--- config.mk ---
export PLATFORM = asap7
export DESIGN_NAME = prng_range_sampler
export DESIGN_NICKNAME = d
export VERILOG_FILES = /design/src/rtl/craft_rng_pkg.sv /design/src/rtl/sample_fifo.sv /design/src/rtl/prng_range_sampler.sv
export SDC_FILE = /design/constraint.sdc
export NUM_CORES = 1
export LEC_CHECK = 0
export BUFFER_PORTS_ARGS = -buffer_cell BUFx2_ASAP7_75t_R
export CAP_MARGIN = 10
export CORE_MARGIN = 2
export CORE_UTILIZATION = 60
export CORNER = BC
export CTS_BUF_LIST = BUFx2_ASAP7_75t_R BUFx4_ASAP7_75t_R BUFx8_ASAP7_75t_R
export CTS_CLUSTER_DIAMETER = 50
export DETAILED_ROUTE_END_ITERATION = 6
export PLACE_DENSITY = 0.82
export SYNTH_ARGS = -nofsm -noshare
export SYNTH_HDL_FRONTEND = slang
export SYNTH_SLANG_ARGS = --single-unit
--- constraint.sdc ---
# times in ps, capacitances in fF
create_clock -name clk -period 842 [get_ports clk]
set_clock_uncertainty 10 [all_clocks]
set_input_delay 84.2 -clock clk [delete_from_list [all_inputs] [get_ports clk]]
set_output_delay 84.2 -clock clk [all_outputs]
set_load 0.5 [all_outputs]
--- src/rtl/craft_rng_pkg.sv ---
// Shared types and helpers for the random-number consumer blocks.
//
// Contents:
//   DEFAULT_DATA_W  - default PRNG word / bound / sample width
//   sampler_state_t - range sampler control states (IDLE, RUN, FLUSH)
//   range_mask()    - all-ones smear up to the MSB of (bound - 1); used
//                     to cut a raw word down before the rejection compare.
//                     Operates on 64 bits, so callers may be up to 64 wide.

package craft_rng_pkg;

    localparam int DEFAULT_DATA_W = 16;

    typedef enum logic [1:0] {
        IDLE  = 2'd0,
        RUN   = 2'd1,
        FLUSH = 2'd2
    } sampler_state_t;

    // Smallest 2^k-1 mask covering bound-1. bound == 0 or 1 gives 0.
    function automatic logic [63:0] range_mask(input logic [63:0] bound);
        logic [63:0] v;
        v = (bound == 64'd0) ? 64'd0 : bound - 64'd1;
        for (int i = 1; i < 64; i = i * 2) begin
            v = v | (v >> i);
        end
        return v;
    endfunction

endpackage

--- src/rtl/sample_fifo.sv ---
// Small synchronous FIFO holding accepted samples.
//
// Parameters: DEPTH (power of two, >= 2), WIDTH.
// Ports:
//   clk, rst_n  - clock, asynchronous active-low reset
//   push        - write push_data (ignored when full or flushing)
//   push_data   - data to write
//   pop         - drop head entry (ignored when empty or flushing)
//   flush       - discard all entries this cycle; wins over push/pop
//   full, empty - registered occupancy flags
//   head        - oldest entry, valid whenever !empty
//
// The head is read straight from the storage array so a word pushed into
// an empty FIFO is visible on the very next cycle.

module sample_fifo #(
    parameter int DEPTH = 4,
    parameter int WIDTH = 16
) (
    input  logic             clk,
    input  logic             rst_n,
    input  logic             push,
    input  logic [WIDTH-1:0] push_data,
    input  logic             pop,
    input  logic             flush,
    output logic             full,
    output logic             empty,
    output logic [WIDTH-1:0] head
);

    localparam int AW = $clog2(DEPTH);

    logic [WIDTH-1:0] mem [DEPTH];
    logic [AW-1:0]    wr_ptr_reg;
    logic [AW-1:0]    rd_ptr_reg;
    logic [AW:0]      count_reg;
    logic             do_push;
    logic             do_pop;

    assign full    = (count_reg == (AW+1)'(DEPTH));
    assign empty   = (count_reg == '0);
    assign head    = mem[rd_ptr_reg];
    assign do_push = push && !full && !flush;
    assign do_pop  = pop && !empty && !flush;

    always_ff @(posedge clk) begin
        if (do_push) begin
            mem[wr_ptr_reg] <= push_data;
        end
    end

    always_ff @(posedge clk or negedge rst_n) begin
        if (!rst_n) begin
            wr_ptr_reg <= '0;
            rd_ptr_reg <= '0;
            count_reg  <= '0;
        end else if (flush) begin
            wr_ptr_reg <= '0;
            rd_ptr_reg <= '0;
            count_reg  <= '0;
        end else begin
            if (do_push) begin
                wr_ptr_reg <= wr_ptr_reg + AW'(1);
            end
            if (do_pop) begin
                rd_ptr_reg <= rd_ptr_reg + AW'(1);
            end
            case ({do_push, do_pop})
                2'b10:   count_reg <= count_reg + (AW+1)'(1);
                2'b01:   count_reg <= count_reg - (AW+1)'(1);
                default: count_reg <= count_reg;
            endcase
        end
    end

endmodule

--- src/rtl/prng_range_sampler.sv ---
// Range sampler: consumer end of the xor_prng stream.
//
// Pulls raw words from the generator (prng_enable), masks each to the
// smallest power-of-two range covering [0, bound) and rejects any result
// >= bound, so accepted samples are uniform with no modulo bias. Accepted
// samples are buffered in sample_fifo and served on a valid/ready port.
//
// Ports:
//   clk, rst_n   - clock, asynchronous active-low reset
//   cfg_valid    - strobe loading cfg_bound (any state; restarts sampling)
//   cfg_bound    - exclusive upper limit; 0 is an error and parks in IDLE
//   cfg_err      - one-cycle pulse after a zero bound is loaded
//   prng_enable  - consume prng_rand this cycle and advance the generator
//   prng_rand    - current generator word
//   out_valid/out_ready/out_data - sample stream, out_data < bound
//   reject_cnt   - saturating count of rejected draws since last cfg load
//   busy         - sampler is in RUN
//
// Optional feature (macro PRNG_SAMPLER_STATS_EN): adds stat_count (number
// of samples popped) and stat_sum (sum of popped samples), both cleared on
// reset and whenever the FIFO is flushed by a reconfiguration.

module prng_range_sampler
    import craft_rng_pkg::*;
#(
    parameter int DATA_W     = DEFAULT_DATA_W,
    parameter int FIFO_DEPTH = 4,
    parameter int CNT_W      = 16
) (
    input  logic              clk,
    input  logic              rst_n,
    input  logic              cfg_valid,
    input  logic [DATA_W-1:0] cfg_bound,
    output logic              cfg_err,
    output logic              prng_enable,
    input  logic [DATA_W-1:0] prng_rand,
    output logic              out_valid,
    input  logic              out_ready,
    output logic [DATA_W-1:0] out_data,
    output logic [CNT_W-1:0]  reject_cnt,
    output logic              busy
`ifdef PRNG_SAMPLER_STATS_EN
    ,
    output logic [31:0]       stat_count,
    output logic [DATA_W+31:0] stat_sum
`endif
);

    sampler_state_t    state_reg;
    logic [DATA_W-1:0] bound_reg;
    logic [DATA_W-1:0] mask_reg;
    logic              run_after_flush_reg;
    logic              cfg_err_reg;
    logic [CNT_W-1:0]  reject_cnt_reg;

    logic [DATA_W-1:0] cfg_mask;
    logic [DATA_W-1:0] cand;
    logic              accept;
    logic              flush;
    logic              pop;
    logic              fifo_full;
    logic              fifo_empty;
    logic [DATA_W-1:0] fifo_head;

    assign cfg_mask = DATA_W'(range_mask(64'(cfg_bound)));

    // Draw gating uses only registered state and the registered full flag,
    // so out_ready never reaches prng_enable combinationally.
    assign prng_enable = (state_reg == RUN) && !fifo_full;
    assign cand        = prng_rand & mask_reg;
    assign accept      = prng_enable && (cand < bound_reg);

    // Flushing starts in the cfg cycle itself so stale samples are gone
    // from the output port by the time the FLUSH state is visible.
    assign flush = cfg_valid || (state_reg == FLUSH);
    assign pop   = out_valid && out_ready;

    assign out_valid  = !fifo_empty;
    assign out_data   = fifo_head;
    assign cfg_err    = cfg_err_reg;
    assign reject_cnt = reject_cnt_reg;
    assign busy       = (state_reg == RUN);

    sample_fifo #(
        .DEPTH (FIFO_DEPTH),
        .WIDTH (DATA_W)
    ) u_fifo (
        .clk       (clk),
        .rst_n     (rst_n),
        .push      (accept),
        .push_data (cand),
        .pop       (pop),
        .flush     (flush),
        .full      (fifo_full),
        .empty     (fifo_empty),
        .head      (fifo_head)
    );

    always_ff @(posedge clk or negedge rst_n) begin
        if (!rst_n) begin
            state_reg           <= IDLE;
            bound_reg           <= '0;
            mask_reg            <= '0;
            run_after_flush_reg <= 1'b0;
            cfg_err_reg         <= 1'b0;
            reject_cnt_reg      <= '0;
        end else begin
            cfg_err_reg <= 1'b0;
            if (cfg_valid) begin
                // A new cfg always wins, including over one still flushing.
                state_reg      <= FLUSH;
                reject_cnt_reg <= '0;
                if (cfg_bound == '0) begin
                    cfg_err_reg         <= 1'b1;
                    bound_reg           <= '0;
                    mask_reg            <= '0;
                    run_after_flush_reg <= 1'b0;
                end else begin
                    bound_reg           <= cfg_bound;
                    mask_reg            <= cfg_mask;
                    run_after_flush_reg <= 1'b1;
                end
            end else begin
                case (state_reg)
                    FLUSH: begin
                        state_reg      <= run_after_flush_reg ? RUN : IDLE;
                        reject_cnt_reg <= '0;
                    end
                    RUN: begin
                        if (prng_enable && !accept && (reject_cnt_reg != '1)) begin
                            reject_cnt_reg <= reject_cnt_reg + CNT_W'(1);
                        end
                    end
                    default: begin
                        state_reg <= IDLE;
                    end
                endcase
            end
        end
    end

`ifdef PRNG_SAMPLER_STATS_EN
    logic [31:0]       stat_count_reg;
    logic [DATA_W+31:0] stat_sum_reg;

    assign stat_count = stat_count_reg;
    assign stat_sum   = stat_sum_reg;

    always_ff @(posedge clk or negedge rst_n) begin
        if (!rst_n) begin
            stat_count_reg <= '0;
            stat_sum_reg   <= '0;
        end else if (flush) begin
            stat_count_reg <= '0;
            stat_sum_reg   <= '0;
        end else if (pop) begin
            stat_count_reg <= stat_count_reg + 32'd1;
            stat_sum_reg   <= stat_sum_reg + (DATA_W+32)'(fifo_head);
        end
    end
`endif

endmodule

Word-level counts from Yosys, hierarchy flattened
Memory sizes are Yosys's and may differ from the RTL's.
Index checks and enable logic that the tools add are counted.

word-level totals
  bits in registers = 59
  bits in latches = 0
  RAM bits = 64
  ROM bits = 0
  bits of input ports = 36
  output and inout bits = 36
  word-level logic and storage cells = 73
  memories = 1

cells by class
  add/sub/neg operators = 6
  $mul = 0
  divide/modulo/power cells = 0
  $lt $le $gt $ge = 1
  equal/unequal tests = 8
  shift operators = 0
  muxes and demuxes = 20
  bitwise logic cells = 7
  reductions and logical operators = 21

memory list
  memory      words  width  read ports  clocked after memory_dff  write ports  line               text
  u_fifo.mem  4      16     1           0                         1            sample_fifo.sv:33  logic [WIDTH-1:0] mem [DEPTH];

operators by type and width
  cell                                                                   number
  16-bit two-way mux                                                     4
  64-bit two-way mux                                                     1
  64-bit by 56-bit bitwise OR with 64-bit output                         1
  64-bit by 60-bit bitwise OR with 64-bit output                         1
  64-bit by 62-bit bitwise OR with 64-bit output                         1
  64-bit by 63-bit bitwise OR with 64-bit output                         1
  48-bit bitwise OR                                                      1
  16-bit case mux with 2 select lines                                    1
  16-bit by 1-bit subtractor with 17-bit output (second input constant)  1
  16-bit by 1-bit adder with 16-bit output (second input constant)       1
  16-bit bitwise AND                                                     1
  16-bit zero test                                                       1
  16-bit < comparator                                                    1
  16-bit inequality test (second input constant)                         1
  16-bit bitwise OR                                                      1
  2-bit two-way mux                                                      5
  1-bit logical AND                                                      9
  1-bit two-way mux                                                      6
  3-bit case mux with 2 select lines                                     1
  3-bit nonzero test                                                     2
  2-bit by 1-bit adder with 2-bit output (second input constant)         2
  2-bit by 1-bit == test with 1-bit output (second input constant)       2
  2-bit == test (second input constant)                                  2
  1-bit zero test                                                        4
  11 further kinds                                                       12

Logic depth before layout (Yosys ltp)
Gate-level depths: netlist of run 1.

  word-level depth = 10
  mapped depth = 11
  gate-level depth less buffers = 9

Cells and area by module
A second synthesis of run 1 with hierarchy kept.

unflattened totals
  cells, all modules = 747
  area, all modules = 98.342 um^2

modules (own cells, without submodules)
  module              times used  cells an instance  area each (um^2)  seq. area each (um^2)
  sample_fifo         1           382                50.228            21.316
  prng_range_sampler  1           365                48.114            19.712

Least setup slack after synthesis of run 1
Ideal clock, no wire load.

  path kind = input to register
  from = input cfg_bound[3]
  to = register mask_reg[0]
  setup time = 5.3 ps
  arrival = 361.5 ps
  data required time = 826.7 ps
  path slack = 465.2 ps
  cell stages on the path = 10
  path buffers = 1
  cells stage by stage = OR4x1 > OR4x1 > OR4x1 > OR4x1 > OR4x1 > BUFx3 > OA21x2 > OR3x1 > OR4x1 > OA22x2

on the way
  word-level cells in the longest chain between the ends = 9
  elaborated cells on any way between the ends = 10
  those cells by class = add/sub: 1; mux: 2; bitwise: 6; reduce/logical: 1

RTL lines
  element                                                                            line                                            text
  from (decl)                                                                        prng_range_sampler.sv:33                        input logic [DATA_W-1:0] cfg_bound,
  16-bit by 1-bit subtractor with 17-bit output or 16-bit zero test (tied branches)  craft_rng_pkg.sv:23, prng_range_sampler.sv:113
  64-bit two-way mux                                                                 craft_rng_pkg.sv:23                             v = (bound == 64'd0) ? 64'd0 : bound - 64'd1;
  64-bit by 63-bit bitwise OR with 64-bit output                                     craft_rng_pkg.sv:25                             v = v | (v >> i);
  64-bit by 62-bit bitwise OR with 64-bit output                                     craft_rng_pkg.sv:25
  64-bit by 60-bit bitwise OR with 64-bit output                                     craft_rng_pkg.sv:25
  64-bit by 56-bit bitwise OR with 64-bit output                                     craft_rng_pkg.sv:25
  48-bit bitwise OR                                                                  craft_rng_pkg.sv:25
  16-bit bitwise OR                                                                  craft_rng_pkg.sv:25
  16-bit two-way mux *                                                               prng_range_sampler.sv:113                       if (cfg_bound == '0) begin
  to (signal assigned)                                                               prng_range_sampler.sv:120                       mask_reg <= cfg_mask;
  to (decl)                                                                          prng_range_sampler.sv:51                        logic [DATA_W-1:0] mask_reg;

Mark *: on every way between the ends. The rest lies on a longest branch, timed or not.
A chain may end at the register's enable or synchronous reset.

Worst setup path in the final report of run 1
  from = register reject_cnt_reg[0] (netlist: reject_cnt[0])
  to = register reject_cnt_reg[1] (netlist: reject_cnt[1])

on the way
  word-level cells in the longest chain between the ends = 4
  elaborated cells on any way between the ends = 8
  those cells by class = add/sub: 1; eq/ne: 2; mux: 3; reduce/logical: 2

RTL lines
  element                                                                                                  line                                                  text
  from (decl)                                                                                              prng_range_sampler.sv:54                              logic [CNT_W-1:0] reject_cnt_reg;
  from (signal assigned)                                                                                   prng_range_sampler.sv:131                             reject_cnt_reg <= reject_cnt_reg + CNT_W'(1);
  16-bit by 1-bit adder with 16-bit output or 16-bit inequality test (tied branches)                       prng_range_sampler.sv:131, prng_range_sampler.sv:130
  16-bit two-way mux or 1-bit logical AND (tied branches)                                                  prng_range_sampler.sv:130                             if (prng_enable && !accept && (reject_cnt_reg != '1)) begin
  16-bit case mux with 2 select lines or 3-bit by 2-bit inequality test with 1-bit output (tied branches)  --
  16-bit two-way mux or 2-bit AND reduction (tied branches)                                                --

Parallel ways exist; a longest one is shown, timed or not. The select of a mux whose other input is x is not followed.

==> impl_metrics.yaml, run 1 <==
global_routing:
  grt_pass1_vias: 6102
  grt_max_degree: 60
  track_usage_pct: 8.17
  grt_pass1_wl_um: 2890
  grt-ovfl-total: 0
clock_tree:
  cts_max_path_buffers: 2
  hold_buffers: 0
  cts_resized: 0
  clock_sinks: 123
  cts-buffers-inserted: 17
  cts_tree: "done"
  clk_pin_slew_worst_paths_ps: 11
  ctsRootBufferMaster: "BUFx4"
  htreeDepth: 4
  cts_setup_buffers: 0
  clock_latency_ps: 58
finish:
  nFillCells: 823
  diodes: 0
  synthToLayoutAreaGrowth_pct: 12.9
  largest_register_ffs: 64
  final_common_cell: "AO21x1"
  mostFrequentLayoutCells: "AO21x1, NOR2x1, INVx1"
  final_layout_size_suffix_gt1_share_pct: 25.9
  nets: 864
  top_register: "u_fifo.mem"
synth:
  synth.avg_cell_area_um2: 0.131
  yosys_warnings: 1
  synth.distinct_cells: 30
  synth_area_um2: 93.2
  ys_seq_elements: 123
  synthCells: 713
  ys_seq_area_share_pct: 44.0
setup_path:
  worst_path_max_delay_cell: "AO21x1"
  cp-start-kind: "flip-flop"
  critPathKind: "reg -> reg"
  cp_common_cell: "OR4x1"
  path_cells: "OR4x1, OR4x1, OR5x1, OR2x2, OR4x1, OA21x2, AO21x1, OA211x2, AOI21x1"
  cp-end-kind: "flip-flop"
  cp.required_ps: 876
  cpPeakStageDelay_ps: 65
  crit_fanout: 20
  arrival_ps: 440
die:
  die_h_um: 16.5
  die_x_um: 16.5
  rows: 45
  start_util_pct: 62.0
  die_area_um2: 271
  core_um2: 150
  io-pin-count: 72
timing:
  fin_ws_ps: 436
  fmax_mhz: 2460
  hold_viol: 0
  min_period_over_period_pct: 48.3
  period_minus_slack_ps: 406
  fin_tns_setup_ps: 0
  rsz0062_at_grt: "no"
  tightest_slew_ps: 223
  slew_violations: 0
  maxSlewHeadroom_pct: 30.2
  setup-violations-final: 0
power:
  seqPwrFrac_pct: 43.8
  ir_drop_uv: 1520
  clkPwrFrac_pct: 35.3
  pwr_density_cell_nw_per_um2: 5170
  p_comb_share_pct: 20.8
  p_total_uw: 544
  p_leak_uw: 0.0572
  internal_power_uw: 395
  swShare_pct: 27.2
  power.switching_uw: 148
hold_path:
  hp-class: "reg -> reg"
route:
  wl_per_cell_um: 1.91
  first_iter_violations: 186
  vias: 6600
  first_pass_iters: 4
  drt-total-wl_um: 1780
  vias_per_cell: 7.09
  antenna_left: 0
  drc_errors: 0
placement:
  hpwlAfterDp_um: 1290
  io_buffers: 71
  gp_congestion: 0.558
  dp_slack_ps: 416
status:
  status: "finished clean"
run:
  drv_cap: 0
-- cell usage after synthesis, drive strengths merged --
cell type	number	area, µm²
AND2	26	2.27
AND3	17	1.49
AND4	6	0.612
AND5	2	0.233
AO21	128	11.2
AO221	2	0.292
AO32	5	0.583
AOI21	8	0.933
AOI211	3	0.525
BUF	34	2.51
DFFASRHQN	59	22.4
DFFHQN	64	18.7
INV	80	3.50
MAJ	1	0.131
NAND2	26	2.27
NAND3	2	0.321
NOR2	91	7.96
OA21	25	2.55
OA211	22	2.57
OA22	7	1.02
OAI21	28	3.27
OAI22	3	0.437
OR2	23	2.01
OR3	25	2.19
OR4	12	1.22
OR5	1	0.117
TIEHI	1	0.0437
XNOR2	9	1.44
XOR2	3	0.481
-- critical path, delay by kind of cell (launching register included) --
family             cells  cell delay (ps)
DFF                    1               54
and+or+nand+nor        5              168
AOI/OAI and AO/OA      4              155
-- path summary, 6_finish.rpt --
| check | from | endpoint | slack (ps) | cells after the start |
|---|---|---|---|---|
| min reg2reg | run_after_flush_reg | run_after_flush_reg | 30 | 1 |
| max in group asynchronous | rst_n | reject_cnt[9] | 723 | 1 |
| min in group asynchronous | rst_n | u_fifo.count_reg[1] | 45 | 1 |
| max reg2reg | reject_cnt[0] | reject_cnt[1] | 436 | 9 |
| max | reject_cnt[0] | reject_cnt[1] | 436 | 9 |
| min | run_after_flush_reg | run_after_flush_reg | 30 | 1 |
-- power by group through the flow --
stage               logic (µW)  clock network [µW]  registers (µW)
global placement           112                   0             242
floorplan                 83.9                   0             240
finish                     113                 192             238
detailed placement         114                   0             242
global route               120                 201             239
CTS                        114                 194             238
-- layout make-up --
cell class / instances / area (µm²) / area share, %
tie: 59 / 2.58 / 2.45
clock inverter: 6 / 0.350 / 0.333
tap: 90 / 2.62 / 2.49
timing repair buffer: 72 / 5.26 / 5.00
clock buffer: 26 / 3.76 / 3.57
multi-input combinational: 475 / 46.1 / 43.8
sequential: 123 / 41.0 / 39.0
inverter: 80 / 3.50 / 3.33
-- through the flow --
stage | utilization, % | hold WS (ps) | cell area [µm²] | instances
after global routing | 70.0 | 28.9 | 105 | 931
after detailed placement | 67.3 | 29.8 | 101 | 899
after global placement | 67.3 | 29.4 | 101 | 899
after CTS | 70.0 | 30.0 | 105 | 931
after floorplan | - | 28.2 | 95.7 | 771
final | 70.0 | 29.8 | 105 | 931
-- metal layers --
metal / part of all wire, % / routed length (µm) / vias up / global-route usage, %
M3: 49 / 868 / 404 / 16.1
M4: 11 / 191 / 70 / 3.10
M6: 0 / 0 / 0 / 0
M1: - / - / 2576 / -
M7: 0 / 0 / - / 0
M2: 37 / 652 / 3550 / 18.1
M5: 3.6 / 64 / 0 / 2.61
-- cells by family after synthesis --
| group | Yosys count | synth area share, % |
|---|---|---|
| compound gates | 231 | 25.1 |
| xor+xnor | 12 | 2.06 |
| fa+ha+maj | 1 | 0.141 |
| buf+inv | 114 | 6.44 |
| flops | 123 | 44.0 |
| other cells | 1 | 0.0469 |
| simple gates | 231 | 22.2 |
Power figures use the tool's default switching activity.
==> run 2, diff against run 1 <==
- clock period: 842 -> 380 ps (I/O delays scaled with it)
==> run 2 against run 1 <==
Routed wire length increased by 1.6%. First-iteration DRC count is 16% higher. Final cell count up 4.1%. Final area grew 2.9%. Sequential power up 120%. Critical path depth is the same. Die area did not move. Clock-buffer cell count shrank 6. Non-clock buffer count is 38 higher. Utilization up 2.0 points.
==> impl_metrics.yaml, run 2 (same netlist as run 1, synthesis figures left out) <==
status:
  status: "finished clean"
finish:
  diodes: 0
  largest_register_ffs: 64
  synthToLayoutAreaGrowth_pct: 16.2
  final_common_cell: "AO21x1"
  top_register: "u_fifo.mem"
  fin_area_um2: 108
  instances_no_fill: 969
  nets: 902
  mostFrequentLayoutCells: "AO21x1, BUFx2, NOR2x1"
  fin_util_pct: 72.1
  nFillCells: 785
  final_layout_size_suffix_gt1_share_pct: 29.4
timing:
  min_period_over_period_pct: 95.7
  fmax_mhz: 2750
  fin_ws_ps: 16.3
  slew_violations: 0
  setup-violations-final: 0
  tightest_slew_ps: 213
  hold_viol: 0
  rsz0062_at_grt: "no"
  maxSlewHeadroom_pct: 33.5
  period_minus_slack_ps: 364
  fin_tns_setup_ps: 0
clock_tree:
  cts_setup_buffers: 0
  hold_buffers: 20
  cts_resized: 0
  clk_pin_slew_worst_paths_ps: 13
  cts_max_path_buffers: 2
  ctsRootBufferMaster: "BUFx4"
  cts_tree: "done"
  cts-buffers-inserted: 17
  htreeDepth: 4
  clock_sinks: 123
  clock_latency_ps: 59
global_routing:
  track_usage_pct: 8.20
  grt-ovfl-total: 0
  grt_max_degree: 60
  grt_pass1_vias: 6060
  grt_pass1_wl_um: 2900
setup_path:
  rrSetupSlack_ps: 16
  cp.depth: 9
  arrival_ps: 396
  cp-start-kind: "flip-flop"
  cp.required_ps: 412
  rr_worst_depth: 9
  critPathKind: "reg -> reg"
  path_cells: "OR4x1, OR4x1, OR5x1, OR2x2, OR4x1, OA21x2, AO21x1, OA211x2, AOI21x1"
  r2r-start: "reject_cnt[3]"
  critPathBufInv: 0
  crit_fanout: 9
  cp-end-kind: "flip-flop"
  cpPeakStageDelay_ps: 51
  crit_family: "simple AND/OR/NAND/NOR gates"
  worst_path_max_delay_cell: "DFFASRHQNx1"
  r2r-end: "reject_cnt[1]"
  cp_common_cell: "OR4x1"
route:
  drt-total-wl_um: 1800
  wl_m4_um: 186
  first_pass_iters: 4
  first_iter_violations: 215
  antenna_left: 0
  drc_errors: 0
  vias_per_cell: 6.92
  vias: 6701
  m3_length_um: 871
  m2_length_um: 690
  wl_per_cell_um: 1.86
power:
  ir_drop_uv: 3470
  pwr_density_cell_nw_per_um2: 11200
  seqPwrFrac_pct: 43.4
  internal_power_uw: 863
  p_leak_uw: 0.0599
  power.switching_uw: 351
  clkPwrFrac_pct: 35.4
  p_comb_share_pct: 21.2
  swShare_pct: 28.9
placement:
  io_buffers: 71
  placed_area_um2: 102
  place_inst: 911
  hpwlAfterDp_um: 1280
  gp_congestion: 0.577
  dp_slack_ps: 22.2
die:
  io-pin-count: 72
  start_util_pct: 62.0
  die_h_um: 16.5
  die_area_um2: 271
  rows: 45
  core_um2: 150
  die_x_um: 16.5
run:
  drv_cap: 0
hold_path:
  hp-class: "in -> async"
run 2: how the worst max path moves through the flow:
| stage | slack, ps | startpoint | to |
|---|---|---|---|
| after floorplan | 37 | reject_cnt[0] | reject_cnt[5] |
| after global placement | 30 | cfg_bound[2] | mask_reg[2] |
| after detailed placement | 22 | reject_cnt[1] | reject_cnt[1] |
| after CTS | 19 | reject_cnt[1] | reject_cnt[12] |
| after global routing | 9 | reject_cnt[1] | reject_cnt[12] |
| final | 16 | reject_cnt[3] | reject_cnt[1] |
run 2: final cells by class:
type                       count  area (µm²)  share of cell area (%)
clock inverter                12       0.889                   0.821
clock buffer                  20        3.22                    2.98
tap                           90        2.62                    2.42
multi-input combinational    475        46.1                    42.6
timing repair buffer         110        8.33                    7.69
tie                           59        2.58                    2.38
sequential                   123        41.0                    37.9
inverter                      80        3.50                    3.23
run 2: metrics by stage:
stage | hold slack (ps) | total power, µW
after global placement | 30.6 | 785
after global routing | 0.139 | 1250
after floorplan | 11.1 | 718
after detailed placement | 31.7 | 789
final | 0.440 | 1210
after CTS | 0.404 | 1220
run 2: power by group through the flow:
stage	registers (µW)	clock network, µW	logic [µW]
after floorplan	532	0	186
after global placement	535	0	250
after detailed placement	536	0	253
after CTS	526	432	258
after global routing	529	449	272
final	526	429	258
run 2: routing by layer:
layer,vias up,track usage (%),part of all wire [%]
M1,2652,-,-
M2,3603,18.6,38
M3,384,16.3,48
M4,62,2.89,10
M5,0,2.26,3.0
M6,0,0,0
M7,-,0,0
==> run 3, diff against run 2 <==
- RECOVER_POWER: default -> 25
==> run 3 against run 2 <==
Sequential power about the same. Combinational power hardly changed. Critical path depth unchanged. Register-to-register slack is essentially flat. Power about the same. Non-clock buffer count unchanged. Die area unchanged. Final cell count stayed put. Global-route usage unchanged.
==> impl_metrics.yaml, run 3 (same netlist as run 1, synthesis figures left out) <==
setup_path:
  rrSetupSlack_ps: 16
  worst_path_max_delay_cell: "DFFASRHQNx1"
  crit_fanout: 9
  crit_family: "simple AND/OR/NAND/NOR gates"
  cp-start-kind: "flip-flop"
  path_cells: "OR4x1, OR4x1, OR5x1, OR2x2, OR4x1, OA21x2, AO21x1, OA211x2, AOI21x1"
  cp.required_ps: 412
  cp-end-kind: "flip-flop"
  cp_common_cell: "OR4x1"
  r2r-start: "reject_cnt[3]"
  critPathKind: "reg -> reg"
  critPathBufInv: 0
  cpPeakStageDelay_ps: 51
  rr_worst_depth: 9
  arrival_ps: 396
  r2r-end: "reject_cnt[1]"
finish:
  mostFrequentLayoutCells: "AO21x1, BUFx2, NOR2x1"
  synthToLayoutAreaGrowth_pct: 16.2
  nFillCells: 784
  top_register: "u_fifo.mem"
  final_layout_size_suffix_gt1_share_pct: 29.4
  nets: 902
  final_common_cell: "AO21x1"
  largest_register_ffs: 64
  diodes: 0
placement:
  io_buffers: 71
  hpwlAfterDp_um: 1280
  gp_congestion: 0.577
power:
  ir_drop_uv: 3470
  pwr_density_cell_nw_per_um2: 11200
  p_leak_uw: 0.0599
timing:
  fin_tns_setup_ps: 0
  slew_violations: 0
  period_minus_slack_ps: 364
  tightest_slew_ps: 212
  maxSlewHeadroom_pct: 33.6
  holdWs_ps: 0.508
  hold_viol: 0
  setup-violations-final: 0
  rsz0062_at_grt: "no"
  fmax_mhz: 2750
  min_period_over_period_pct: 95.7
global_routing:
  grt_max_degree: 60
  track_usage_pct: 8.20
  grt_pass1_vias: 6060
  grt_pass1_wl_um: 2900
  grt-ovfl-total: 0
hold_path:
  hp-class: "in -> async"
route:
  first_iter_violations: 211
  wl_per_cell_um: 1.86
  first_pass_iters: 4
  drt-total-wl_um: 1810
  vias_per_cell: 6.93
  drc_errors: 0
  vias: 6718
  antenna_left: 0
die:
  die_area_um2: 271
  die_h_um: 16.5
  io-pin-count: 72
  core_um2: 150
  start_util_pct: 62.0
  die_x_um: 16.5
  rows: 45
clock_tree:
  cts_max_path_buffers: 2
  clock_sinks: 123
  htreeDepth: 4
  cts-buffers-inserted: 17
  clk_pin_slew_worst_paths_ps: 13
  ctsRootBufferMaster: "BUFx4"
  cts_tree: "done"
  clock_latency_ps: 59
status:
  status: "finished clean"
run:
  drv_cap: 0
-- run 3: changes by cell type in the layout (fill, tap and decap cells not counted) --
| cell | change |
|---|---|
| BUFx3 | -1 |
| BUFx2 | +1 |
-- run 3: area by class of cell --
class | count | area [µm²] | share of cell area [%]
multi-input combinational | 475 | 46.1 | 42.6
clock inverter | 12 | 0.889 | 0.821
tap | 90 | 2.62 | 2.42
clock buffer | 20 | 3.22 | 2.98
sequential | 123 | 41.0 | 37.9
tie | 59 | 2.58 | 2.38
timing repair buffer | 110 | 8.31 | 7.67
inverter | 80 | 3.50 | 3.23
-- run 3: worst max-delay path by stage --
stage | slack [ps] | startpoint | end | depth (start not counted)
2_1_floorplan | 37 | reject_cnt[0] | reject_cnt[5] | 11
3_3_place_gp | 30 | cfg_bound[2] | mask_reg[2] | 10
3_5_place_dp | 22 | reject_cnt[1] | reject_cnt[1] | 9
4_1_cts | 19 | reject_cnt[1] | reject_cnt[12] | 10
5_1_grt | 9 | reject_cnt[1] | reject_cnt[12] | 10
6_report | 16 | reject_cnt[3] | reject_cnt[1] | 9
-- run 3: metrics by stage --
step	total power [µW]	setup slack, ps	instance area (µm²)	instances	util [%]
after detailed placement	789	22.2	102	911	68.1
final	1210	16.3	108	969	72.1
after global placement	785	29.7	102	911	68.1
after floorplan	718	37.2	95.7	771	-
after global routing	1250	8.56	108	969	72.1
after CTS	1220	19.2	108	963	71.8
-- run 3: timing repair --
item | CTS | global route
setup endpoints to repair | 0 | 0
hold buffers | 20 | 6
gates resized for setup | 0 | 0
endpoints found under the hold margin | 12 | 6
setup buffers | 0 | 0
-- run 3: routing by layer --
layer  track usage [%]  wire, µm  vias to the layer above  share of wire, %
M7                   0         0                        -                 0
M4                2.89       189                       64                10
M1                   -         -                     2652                 -
M5                2.26        56                        0               3.1
M3                16.3       875                      407                48
M6                   0         0                        0                 0
M2                18.6       684                     3595                38
-- run 3: where the power goes --
| part | leakage [µW] | internal (µW) | switching (µW) |
|---|---|---|---|
| combinational | 0.0402 | 149 | 109 |
| clock | 0.00335 | 231 | 199 |
| sequential | 0.0163 | 483 | 43.0 |
